<file path="src/rtl/router_reg.sv">
// Datapath register stage of the 1x3 router: latches the header, steers bytes
// into the selected FIFO, and checks packet parity for router_fsm.
module router_reg #(
  parameter int DATA_W = 8
) (
  input  logic              clock,
  input  logic              reset,
  input  logic              pkt_valid,
  input  logic [DATA_W-1:0] data_in,
  input  logic              fifo_full,
  input  logic              detect_add,
  input  logic              lfd_state,
  input  logic              ld_state,
  input  logic              laf_state,
  input  logic              full_state,
  input  logic              rst_int_reg,
  output logic [DATA_W-1:0] dout,
  output logic              parity_done,
  output logic              low_pkt_valid,
  output logic              err
);

  logic [DATA_W-1:0] dout_q, dout_d;
  logic [DATA_W-1:0] header_byte_q, header_byte_d;
  logic [DATA_W-1:0] hold_byte_q, hold_byte_d;
  logic [DATA_W-1:0] int_parity_q, int_parity_d;
  logic [DATA_W-1:0] pkt_parity_q, pkt_parity_d;
  logic              parity_done_q, parity_done_d;
  logic              low_pkt_valid_q, low_pkt_valid_d;
  logic              err_q, err_d;
  logic              checked_q, checked_d;

  always_comb begin
    dout_d          = dout_q;
    header_byte_d   = header_byte_q;
    hold_byte_d     = hold_byte_q;
    int_parity_d    = int_parity_q;
    pkt_parity_d    = pkt_parity_q;
    parity_done_d   = parity_done_q;
    low_pkt_valid_d = low_pkt_valid_q;
    err_d           = err_q;
    checked_d       = checked_q;

    // Address 2'b11 names no port; keep the previous header.
    if (detect_add && pkt_valid && data_in[1:0] != 2'b11)
      header_byte_d = data_in;

    // A byte arriving while the FIFO is full is parked and replayed in LAF.
    if (lfd_state)                   dout_d = header_byte_q;
    else if (ld_state && !fifo_full) dout_d = data_in;
    else if (ld_state && fifo_full)  hold_byte_d = data_in;
    else if (laf_state)              dout_d = hold_byte_q;

    if (detect_add)                                     int_parity_d = '0;
    else if (lfd_state)                                 int_parity_d = int_parity_q ^ header_byte_q;
    else if (ld_state && pkt_valid && !full_state)      int_parity_d = int_parity_q ^ data_in;

    if (ld_state && !pkt_valid)
      pkt_parity_d = data_in;

    if (rst_int_reg)                  low_pkt_valid_d = 1'b0;
    else if (ld_state && !pkt_valid)  low_pkt_valid_d = 1'b1;

    if (detect_add)
      parity_done_d = 1'b0;
    else if ((ld_state && !fifo_full && !pkt_valid) ||
             (laf_state && low_pkt_valid_q && !parity_done_q))
      parity_done_d = 1'b1;

    // Compare once, the cycle after parity_done rises; hold until next header.
    if (detect_add) begin
      err_d     = 1'b0;
      checked_d = 1'b0;
    end else if (parity_done_q && !checked_q) begin
      err_d     = (int_parity_q != pkt_parity_q);
      checked_d = 1'b1;
    end
  end

  always_ff @(posedge clock or posedge reset) begin
    if (reset) begin
      dout_q          <= '0;
      header_byte_q   <= '0;
      hold_byte_q     <= '0;
      int_parity_q    <= '0;
      pkt_parity_q    <= '0;
      parity_done_q   <= 1'b0;
      low_pkt_valid_q <= 1'b0;
      err_q           <= 1'b0;
      checked_q       <= 1'b0;
    end else begin
      dout_q          <= dout_d;
      header_byte_q   <= header_byte_d;
      hold_byte_q     <= hold_byte_d;
      int_parity_q    <= int_parity_d;
      pkt_parity_q    <= pkt_parity_d;
      parity_done_q   <= parity_done_d;
      low_pkt_valid_q <= low_pkt_valid_d;
      err_q           <= err_d;
      checked_q       <= checked_d;
    end
  end

  assign dout          = dout_q;
  assign parity_done   = parity_done_q;
  assign low_pkt_valid = low_pkt_valid_q;
  assign err           = err_q;

endmodule
</file>
<file path="config.mk">
export PLATFORM = asap7
export DESIGN_NAME = router_reg
export DESIGN_NICKNAME = d
export VERILOG_FILES = /design/src/rtl/router_reg.sv
export SDC_FILE = /design/constraint.sdc
export NUM_CORES = 1
export LEC_CHECK = 0
export ABC_AREA = 1
export BUFFER_PORTS_ARGS = -buffer_cell BUFx2_ASAP7_75t_R
export CAP_MARGIN = 20
export CORE_UTILIZATION = 55
export CORNER = TC
export DETAILED_ROUTE_END_ITERATION = 10
export PLACE_DENSITY = 0.79
export SLEW_MARGIN = 20
export SYNTH_ARGS = -nofsm -noshare
export SYNTH_HDL_FRONTEND = slang
export SYNTH_SLANG_ARGS = --single-unit
</file>
<file path="constraint.sdc">
# times in ps, capacitances in fF
create_clock -name clock -period 236 [get_ports clock]
set_input_delay 23.6 -clock clock [delete_from_list [all_inputs] [get_ports clock]]
set_output_delay 23.6 -clock clock [all_outputs]
set_load 1 [all_outputs]
</file>
Word level (Yosys, flattened, before mapping)
Cells that the tools add are included.
- equality and inequality tests: 3
- reductions and logical operators: 24
- mux-type cells: 15
- bitwise operators: 4
- operators by type and width (kind ; number):
    2-to-1 mux 8 bit ; 7
    XOR 8 bit ; 2
    logical AND 1 bit ; 11
    2-to-1 mux 1 bit ; 8
    != test 8 bit ; 1
    nonzero test 2 bit ; 3
    nonzero test 3 bit ; 2
    logical NOT 1 bit ; 5
    != test 3 x 2 -> 1 bit (second input constant) ; 1
    AND reduction 3 bit ; 1
    != test 2 bit (second input constant) ; 1
    inverter 1 bit ; 2
    AND reduction 2 bit ; 1
    logical OR 1 bit ; 1
- bits in registers: 44
- logic and storage cells: 55
- bits of input ports: 18
- output and inout port bits: 11

Depth between registers and ports, before layout
Gate-level depths: netlist of run 1.
- depth in word-level cells: 6
- mapped depth: 7
- mapped depth without buffers: 6

Worst setup path before layout of run 1
OpenSTA, ideal clock, no wires.
- path kind: register to register
- start: register int_parity_q[0]
- end: register err_q, in the netlist err
- cell stages (with the launch flop): 6
- path slack: 59.4 ps
- data required time: 213.6 ps
- data arrival time: 154.2 ps
- path buffers: 0
- setup time: 22.4 ps
- period minus slack after synthesis: 176.6 ps
- cells stage by stage: DFFASRHQNx1 XOR2x2 NOR2x1 NAND2x1 NOR2x1 AOI21x1
- word-level cells in the longest chain between the ends: 3
- RTL lines (element ; line ; source):
    start: declaration ; 26 ; logic [DATA_W-1:0] int_parity_q, int_parity_d;
    start signal: assignment ; 95 ; int_parity_q <= int_parity_d;
    != test 8 bit ; 75 ; err_d = (int_parity_q != pkt_parity_q);
    2-to-1 mux 1 bit ; 74 ; end else if (parity_done_q && !checked_q) begin
    2-to-1 mux 1 bit ; 71 ; if (detect_add) begin
    end signal: assignment ; 99 ; err_q <= err_d;
    end: declaration ; 30 ; logic err_q, err_d;
Every way passes these cells. The select of a mux whose other input is x is not followed.
A chain may end at the register's enable or synchronous reset.

Worst setup path in the final report of run 1
- start: register parity_done_q, in the netlist parity_done
- end: output parity_done
- RTL lines (element ; line ; source):
    start: declaration ; 28 ; logic parity_done_q, parity_done_d;
    start signal: assignment ; 97 ; parity_done_q <= parity_done_d;
    end: declaration ; 18 ; output logic parity_done,
No word-level cell between the ends.

==> results of run 1 <==
flip-flops by register name, indices dropped and copies added, names as in the netlist:
signal and cells:
checked_q 1, dout 8, err 1, header_byte_q 8
hold_byte_q 8, int_parity_q 8, low_pkt_valid 1, parity_done 1
pkt_parity_q 8
final timing paths:
check | from | endpoint | slack (ps) | cells past startpoint
hold reg to reg | parity_done$_DFFE_PP0P_ | checked_q$_DFFE_PP0P_ | 54 | 1
max in group asynchronous | reset | dout[6]$_DFFE_PP0P_ | 195 | 3
setup reg to reg | int_parity_q[0]$_DFFE_PP0P_ | err$_DFFE_PP0P_ | 52 | 5
hold / removal | data_in[2] | pkt_parity_q[2]$_DFFE_PP0P_ | 3 | 3
setup / recovery | parity_done$_DFFE_PP0P_ | parity_done | 41 | 2
min in group asynchronous | reset | header_byte_q[4]$_DFFE_PP0P_ | 6 | 3
power groups by stage:
stage,combinational (mW),sequential (mW),clock [mW]
2_1_floorplan,0.138,0.232,0
3_3_place_gp,0.161,0.234,0
3_5_place_dp,0.163,0.235,0
4_1_cts,0.167,0.228,0.0926
5_1_grt,0.176,0.230,0.0976
6_report,0.167,0.228,0.0904
routing by layer:
layer  GRT usage [%]  vias to the layer above
M1                 -                      970
M2              17.2                     1330
M3              17.1                      114
M4              2.52                       20
M5              2.42                        0
M6                 0                        0
M7                 0                        -
worst register-to-register path, delay by kind of cell (launching register included):
family / cells / stage delay (ps)
simple gates: 3 / 39
compound gates: 1 / 13
xor+xnor: 1 / 43
flops: 1 / 78
cells in the mapped netlist (3+ instances only):
library cell  count
AO21x1           29
XNOR2x2           3
OAI22x1           6
NOR2x2            3
AND3x1           10
OA21x2           11
NAND2x1          24
AOI21x1          10
BUFx6f            3
DFFASRHQNx1      44
XOR2x2            5
OAI21x1          16
BUFx3             3
AND2x2           10
NOR2x1           41
INVx1            39
cell families (layout without fill, tap and decap cells):
logic type	Yosys count	in the layout	share of synthesized area [%]
and+or+nand+nor	91	91	22.4
AOI/OAI and AO/OA	72	72	20.4
buffers and inverters	51	96	8.51
DFF	44	44	45.1
xor gates and xnor gates	8	8	3.47
other	1	44	0.118
final cells by class:
class	instances	share of cell area [%]
multi-input combinational	171	39.3
sequential	44	38.3
timing repair buffer	48	8.29
inverter	42	4.68
tie	44	4.41
tap	60	4.01
clock buffer	5	0.836
clock inverter	1	0.167
==> flow_metrics.env, run 1 <==
export IMPL_clkPwrFrac_pct=18.6
export IMPL_ys_warn_count=1
export IMPL_num_vias=2434
export IMPL_fin_nets=374
export IMPL_fmax_mhz=5120
export IMPL_yosys_top_cells_area="DFFASRHQNx1 45%, NOR2x1 9.7%, AO21x1 6.9%, NAND2x1 5.7%, OAI21x1 5.0%"
export IMPL_finalPower_mw=0.485
export IMPL_die_w_um=10.2
export IMPL_critPathArrivalTime_ps=172
export IMPL_final_cell_mix="49 x BUFx2, 44 x DFFASRHQNx1, 44 x TIEHIx1"
export IMPL_drt_iter0_markers=45
export IMPL_drv_slew=0
export IMPL_layout_setup_ws_ps=40.6
export IMPL_route_m4_wl_um=52
export IMPL_insertedDiodeCount=0
export IMPL_fin_skew_ps=5.58
export IMPL_drive_gt1_share_pct=25.4
export IMPL_cts_hold_buf=14
export IMPL_rows=30
export IMPL_root_buffer="BUFx2"
export IMPL_viasPerCell=5.87
export IMPL_route_m3_wl_um=317
export IMPL_hp_class="in2reg"
export IMPL_syn_area_sq_um=37.0
export IMPL_postSynthCellCount=267
export IMPL_cts_tree="built"
export IMPL_switching_power_mw=0.174
export IMPL_io_pins=29
export IMPL_finalHoldViolCount=0
export IMPL_grt_pass1_wl_um=1060
export IMPL_path_cells="INVx1 -> BUFx2"
export IMPL_grt_use_total_pct=8.06
export IMPL_worstMarginPinSlew_ps=129
export IMPL_drv_cap=0
export IMPL_critPathBufInv=2
export IMPL_syn_avg_cell_area_sq_um=0.139
export IMPL_top_layer="M5"
export IMPL_rsz0062_at_grt="no"
export IMPL_finalNonFillerCells=415
export IMPL_die_area_sq_um=104
export IMPL_core_sq_um=66.0
export IMPL_start_kind="flop"
export IMPL_routedWlPerCell_um=1.49
export IMPL_irDropWorstVdd_mv=3.16
export IMPL_p_sw_share_pct=35.9
export IMPL_grt_pass1_vias=2324
export IMPL_syn_to_final_growth_pct=17.8
export IMPL_postCtsResizedCells=0
export IMPL_grt_max_degree=45
export IMPL_crit_type="reg2out"
export IMPL_fin_crit_sh_pct=82.8
export IMPL_gp_congestion=0.573
export IMPL_synth_top_cell_by_area="DFFASRHQNx1"
export IMPL_grt_overflow_total=0
export IMPL_synth_top_area_share_pct=45.1
export IMPL_path_delay_family="flip-flops"
export IMPL_final_antenna_net_count=0
export IMPL_clk_pin_slew_ps=39
export IMPL_drc_errors=0
export IMPL_final_common_cell="BUFx2"
export IMPL_power_density_nw_per_um2=11100
export IMPL_cp_max_fo=3
export IMPL_max_slew_margin_pct=59.5
export IMPL_dp_slack_ps=31.0
export IMPL_hpwlAfterDp_um=472
export IMPL_leakage_nw=26.0
export IMPL_multiInputGateArea_sq_um=17.1
export IMPL_crit_path_top_delay_cell="DFFASRHQNx1"
export IMPL_synth_seq_cells=44
export IMPL_fin_area_sq_um=43.6
export IMPL_fin_crit_ps=195
export IMPL_htreeDepth=2
export IMPL_ys_flop_type="DFFASRHQNx1"
export IMPL_setup_tns_ps=0
export IMPL_portBuffers=28
export IMPL_critPathRequiredTime_ps=212
export IMPL_synth_seq_area_share_pct=45.1
export IMPL_hold_ws_ps=2.63
export IMPL_num_fill_cells=392
export IMPL_drt_total_wl_um=618
export IMPL_pwr_share_comb_pct=34.4
export IMPL_yosysUniqueCellTypes=25
export IMPL_utilization_pct=66.0
export IMPL_crit_path_end_kind="primary output"
export IMPL_final_setup_viol_count=0
export IMPL_p_int_mw=0.311
export IMPL_drtPass1Iterations=3
export IMPL_dp_cells=393
export IMPL_place_area_sq_um=42.0
export IMPL_synthArstFlopShare_pct=100
export IMPL_status="completed"
export IMPL_wl_m2_um=227
export IMPL_die_height_um=10.2
export IMPL_seq_area_sq_um=16.7
export IMPL_clk_latency_ps=54
export IMPL_cts_setup_buffers=0
export IMPL_seq_power_share_pct=47.0
export IMPL_cts_buffers=5
export IMPL_start_util_pct=56.0
export IMPL_clockBufferDepth=2
export IMPL_slowest_delay_ps=70
export IMPL_cts_sinks=44
Power figures use the tool's default switching activity.
==> inputs of run 2 (changes only) <==
ABC_AREA = 0   (was 1)
CORE_UTILIZATION = 53   (was 55)
clock period = 160 ps   (was 236 ps; I/O delays follow)
==> run 2 against run 1 <==
  * The run now ends with negative setup slack unresolved
  * Non-clock buffer count increased by 67
  * Synthesized cell count decreased by 10%
  * Final area increased by 11%
  * Sequential power increased by 57%
  * Clock skew increased by 1.2 ps
  * Largest power group unchanged
==> flow_metrics.env, run 2 <==
export IMPL_status="finished with violations"
export IMPL_violations="negative setup slack"
export IMPL_drc_errors=0
export IMPL_portBuffers=28
export IMPL_grt_pass1_vias=2616
export IMPL_routedWlPerCell_um=1.67
export IMPL_fmax_mhz=4800
export IMPL_layout_setup_ws_ps=-48.3
export IMPL_seq_power_share_pct=41.4
export IMPL_hpwlAfterDp_um=532
export IMPL_final_setup_viol_count=25
export IMPL_yosysMostFrequentCell="DFFASRHQNx1"
export IMPL_synth_top_area_share_pct=47.1
export IMPL_cts_sinks=44
export IMPL_viasPerCell=6.33
export IMPL_hold_ws_ps=0.0687
export IMPL_start_kind="flop"
export IMPL_yosys_top_cells_area="DFFASRHQNx1 47%, OA21x2 7.5%, AO21x1 6.9%, NAND2x1 6.2%, OR3x1 4.4%"
export IMPL_rsz0062_at_grt="yes"
export IMPL_final_antenna_net_count=0
export IMPL_r2r_slack_ps=-48
export IMPL_grt_overflow_total=0
export IMPL_power_density_nw_per_um2=17900
export IMPL_final_common_cell="BUFx3"
export IMPL_crit_path_end_kind="flop"
export IMPL_clockBufferDepth=2
export IMPL_switching_power_mw=0.270
export IMPL_cts_buffers=5
export IMPL_synth_common_cells="44 x DFFASRHQNx1, 28 x AO21x1, 26 x OA21x2"
export IMPL_synth_seq_cells=44
export IMPL_htreeDepth=2
export IMPL_ys_warn_count=1
export IMPL_grt_pass1_wl_um=1200
export IMPL_drt_iter0_markers=59
export IMPL_p_sw_share_pct=31.2
export IMPL_postSynthCellCount=240
export IMPL_drtPass1Iterations=2
export IMPL_setup_tns_ps=-403
export IMPL_clkPwrFrac_pct=19.3
export IMPL_grt_max_degree=45
export IMPL_start_util_pct=55.9
export IMPL_fin_area_sq_um=48.4
export IMPL_num_vias=2847
export IMPL_cts_tree="built"
export IMPL_leakage_nw=34.9
export IMPL_rows=29
export IMPL_root_buffer="BUFx2"
export IMPL_synth_top_cell_by_area="DFFASRHQNx1"
export IMPL_fin_crit_sh_pct=130
export IMPL_critPathRequiredTime_ps=211
export IMPL_ys_flop_type="DFFASRHQNx1"
export IMPL_grt_use_total_pct=9.35
export IMPL_num_fill_cells=324
export IMPL_irDropWorstVdd_mv=4.93
export IMPL_synthArstFlopShare_pct=100
export IMPL_syn_area_sq_um=35.4
export IMPL_core_sq_um=63.4
export IMPL_hp_class="in2async"
export IMPL_pwr_share_comb_pct=39.2
export IMPL_fin_nets=409
export IMPL_fin_crit_ps=208
export IMPL_clk_pin_slew_ps=38
export IMPL_syn_avg_cell_area_sq_um=0.148
export IMPL_drive_gt1_share_pct=48.5
export IMPL_gp_congestion=0.579
export IMPL_die_area_sq_um=104
export IMPL_drv_slew=0
export IMPL_fin_skew_ps=6.78
export IMPL_die_height_um=10.2
export IMPL_place_area_sq_um=44.2
export IMPL_die_w_um=10.2
export IMPL_dp_slack_ps=-42.7
export IMPL_drt_total_wl_um=752
export IMPL_clk_latency_ps=56
export IMPL_insertedDiodeCount=0
export IMPL_syn_to_final_growth_pct=36.6
export IMPL_finalPower_mw=0.867
export IMPL_final_cell_mix="68 x BUFx3, 46 x BUFx2, 44 x DFFASRHQNx1, 44 x TIEHIx1, 28 x AO21x1"
export IMPL_cp_max_fo=2
export IMPL_yosysUniqueCellTypes=24
export IMPL_io_pins=29
export IMPL_p_int_mw=0.597
export IMPL_finalHoldViolCount=0
export IMPL_crit_type="reg2reg"
export IMPL_worstMarginPinSlew_ps=75.9
export IMPL_drv_cap=0
export IMPL_synth_seq_area_share_pct=47.1
export IMPL_max_slew_margin_pct=76.3
export IMPL_critPathArrivalTime_ps=259
-- run 2: cell types whose count changed after synthesis, sizes merged, moves of 8 or more --
cell,previous run,this run
AOI21,10,1
AOI22,0,8
INV,42,26
NOR2,44,1
OA21,11,26
OA22,0,8
OR3,1,18
-- run 2: logic make-up (layout without fill, tap and decap cells) --
group                  after synthesis  after routing  synth area share, %
buffers and inverters               40            149                 7.53
AND/OR/NAND/NOR                     64             64                 16.4
AO/OA/AOI/OAI                       83             83                 25.3
XOR/XNOR                             8              8                 3.62
other                                1             44                0.123
flip-flops                          44             44                 47.1
-- run 2: routing by layer --
| metal | wire length (um) | GRT usage (%) |
|---|---|---|
| M2 | 253 | 20.7 |
| M3 | 390 | 20.0 |
| M4 | 91 | 2.50 |
| M5 | 16 | 2.27 |
| M6 | 0 | 0 |
| M7 | 0 | 0 |
-- run 2: final cells by class --
cell class                 instances  area [sq um]  share of cell area [%]
inverter                          26          1.30                    2.68
tie                               44          1.92                    3.98
clock buffer                       8         0.685                    1.42
multi-input combinational        155          16.2                    33.4
tap                               58          1.69                    3.50
sequential                        44          16.7                    34.5
timing repair buffer             115          9.96                    20.6
-- run 2: worst paths after layout --
| check | from | to | cells past startpoint |
|---|---|---|---|
| setup / recovery | int_parity_q[5]$_DFFE_PP0P_ | err$_DFFE_PP0P_ | 4 |
| hold / removal | reset | parity_done$_DFFE_PP0P_ | 4 |
| setup reg to reg | int_parity_q[5]$_DFFE_PP0P_ | err$_DFFE_PP0P_ | 4 |
| hold reg to reg | dout[1]$_DFFE_PP0P_ | dout[1]$_DFFE_PP0P_ | 2 |
| max in group asynchronous | reset | hold_byte_q[4]$_DFFE_PP0P_ | 4 |
| min in group clock | data_in[1] | header_byte_q[0]$_DFFE_PP0P_ | 4 |
-- run 2: power by group through the flow --
stage	logic [mW]	registers, mW	clock network (mW)
6_report	0.340	0.359	0.167
5_1_grt	0.354	0.362	0.173
3_3_place_gp	0.286	0.370	0
4_1_cts	0.325	0.359	0.166
3_5_place_dp	0.289	0.371	0
2_1_floorplan	0.201	0.374	0
-- run 2: worst max-delay path, stage by stage (launching register included) --
cell	delay (ps)
DFFASRHQNx1	69
XOR2x2	32
OR4x1	38
OR4x1	33
OA211x2	33
-- run 2: stage by stage --
| stage | cells | util, % |
|---|---|---|
| final | 450 | 76.3 |
| after global routing | 450 | 76.3 |
| after CTS | 443 | 75.2 |
| after detailed placement | 402 | 69.7 |
| after global placement | 402 | 69.7 |
| after floorplan | 283 | - |
-- run 2: timing repair --
item,4_1_cts,5_1_grt
hold buffers,21,1
setup buffers,12,6
endpoints found under the hold margin,69,2
pin swaps,12,6
setup endpoints to repair,20,21
gates resized for setup,12,2
==> inputs of run 3 (changes only) <==
CORE_UTILIZATION = 55   (was 53)
clock period = 240 ps   (was 160 ps; I/O delays follow)
==> run 3 against run 2 <==
  * The flow now finishes without violations
  * Clock skew is 1.9 ps lower
  * Setup slack better by 70 ps
  * Worst hold slack better by 1.6 ps
  * Critical path depth stayed put
  * Core utilization is 9.4 points lower
==> flow_metrics.env, run 3 (synthesis gave the netlist of run 2 again) <==
export IMPL_critPathBufInv=0
export IMPL_critPathArrivalTime_ps=270
export IMPL_worstMarginPinSlew_ps=152
export IMPL_dp_cells=364
export IMPL_power_density_nw_per_um2=12300
export IMPL_max_slew_margin_pct=52.5
export IMPL_die_w_um=10.0
export IMPL_route_m3_wl_um=332
export IMPL_io_pins=29
export IMPL_grt_max_degree=45
export IMPL_cts_buffers=5
export IMPL_start_util_pct=56.6
export IMPL_drt_total_wl_um=651
export IMPL_grt_pass1_vias=2254
export IMPL_worstReg2RegStart="int_parity_q[5]$_DFFE_PP0P_"
export IMPL_num_vias=2450
export IMPL_routedWlPerCell_um=1.70
export IMPL_finalPower_mw=0.513
export IMPL_setup_worst_path_end="err$_DFFE_PP0P_"
export IMPL_path_cells="XOR2x2 -> OR4x1 -> OR4x1 -> OA211x2"
export IMPL_insertedDiodeCount=0
export IMPL_status="completed"
export IMPL_final_setup_viol_count=0
export IMPL_top_layer="M5"
export IMPL_grt_overflow_total=0
export IMPL_gp_congestion=0.545
export IMPL_drtPass1Iterations=4
export IMPL_r2r_slack_ps=21
export IMPL_fin_nets=342
export IMPL_viasPerCell=6.40
export IMPL_fin_crit_sh_pct=91.1
export IMPL_drive_gt1_share_pct=37.2
export IMPL_place_area_sq_um=40.4
export IMPL_critPathRequiredTime_ps=291
export IMPL_drv_cap=0
export IMPL_cts_setup_buffers=0
export IMPL_final_cell_mix="46 x BUFx2, 44 x DFFASRHQNx1, 44 x TIEHIx1"
export IMPL_drt_iter0_markers=52
export IMPL_hpwlAfterDp_um=495
export IMPL_setup_tns_ps=0
export IMPL_start_kind="flop"
export IMPL_path_delay_family="flip-flops"
export IMPL_crit_path_top_delay_cell="DFFASRHQNx1"
export IMPL_r2r_end="err$_DFFE_PP0P_"
export IMPL_final_common_cell="BUFx2"
export IMPL_cts_sinks=44
export IMPL_crit_type="reg2reg"
export IMPL_rsz0062_at_grt="no"
export IMPL_wl_m2_um=230
export IMPL_finalNonFillerCells=383
export IMPL_fin_area_sq_um=41.9
export IMPL_r2r_worst_path_cells=4
export IMPL_crit_path_frequent_cell="OR4x1"
export IMPL_portBuffers=28
export IMPL_clk_pin_slew_ps=38
export IMPL_startpoint="int_parity_q[5]$_DFFE_PP0P_"
export IMPL_grt_pass1_wl_um=1080
export IMPL_drv_slew=0
export IMPL_fin_crit_ps=219
export IMPL_grt_use_total_pct=8.45
export IMPL_clk_latency_ps=55
export IMPL_die_area_sq_um=101
export IMPL_fmax_mhz=4570
export IMPL_cp_max_fo=3
export IMPL_hp_class="in2async"
export IMPL_fin_skew_ps=4.90
export IMPL_htreeDepth=2
export IMPL_slowest_delay_ps=79
export IMPL_cp_depth=4
export IMPL_crit_path_end_kind="flop"
export IMPL_cts_tree="built"
export IMPL_route_m4_wl_um=68
export IMPL_root_buffer="BUFx2"
export IMPL_finalHoldViolCount=0
export IMPL_clockBufferDepth=2
export IMPL_utilization_pct=66.9
export IMPL_irDropWorstVdd_mv=2.54
export IMPL_leakage_nw=26.2
export IMPL_rows=29
export IMPL_die_height_um=10.0
export IMPL_syn_to_final_growth_pct=18.2
export IMPL_drc_errors=0
export IMPL_final_antenna_net_count=0
export IMPL_core_sq_um=62.6
[run 3: report_power, final]
group,total (mW),internal [mW],switching [mW]
Clock,0.109,0.0432,0.0660
Sequential,0.248,0.219,0.0288
Combinational,0.156,0.0872,0.0688
Total,0.513,0.350,0.164
[run 3: final cells by class]
cell class	instances	area, sq um
Fill cell	350	20.7
Sequential cell	44	16.7
Multi-Input combinational cell	155	16.0
Timing Repair Buffer	48	3.63
Tie cell	44	1.92
Tap cell	58	1.69
Inverter	26	1.22
Clock buffer	8	0.685
[run 3: tightest hold or removal path, cell delays in order]
cell	delay, ps
BUFx2	15
INVx1	6
BUFx3	53
[run 3: metrics by stage]
step | setup WS (ps) | hold slack, ps
floorplan | 29.1 | 18.6
global placement | 27.1 | 35.3
detailed placement | 24.7 | 35.9
CTS | 22.7 | 3.31
global route | 17.3 | 0.449
finish | 21.3 | 1.71
[run 3: worst min path at each step]
stage,from,to,slack (ps),cells past startpoint
finish,reset,pkt_parity_q[0]$_DFFE_PP0P_,2,3
global route,laf_state,parity_done$_DFFE_PP0P_,0.4,3
CTS,lfd_state,dout[1]$_DFFE_PP0P_,3,3
detailed placement,rst_int_reg,low_pkt_valid$_DFFE_PP0P_,36,2
global placement,rst_int_reg,low_pkt_valid$_DFFE_PP0P_,35,2
floorplan,rst_int_reg,low_pkt_valid$_DFFE_PP0P_,19,1
[run 3: metal layers]
layer  vias to the layer above  track usage, %
M5                           0            2.64
M3                         158            16.6
M7                           -               0
M4                          27            2.41
M2                        1331            19.8
M1                         934               -
M6                           0               0
[run 3: what timing repair did]
item	in CTS	in global routing
hold endpoints to repair	25	0
resized for setup	0	0
hold buffers	11	0
setup endpoints to repair	0	0
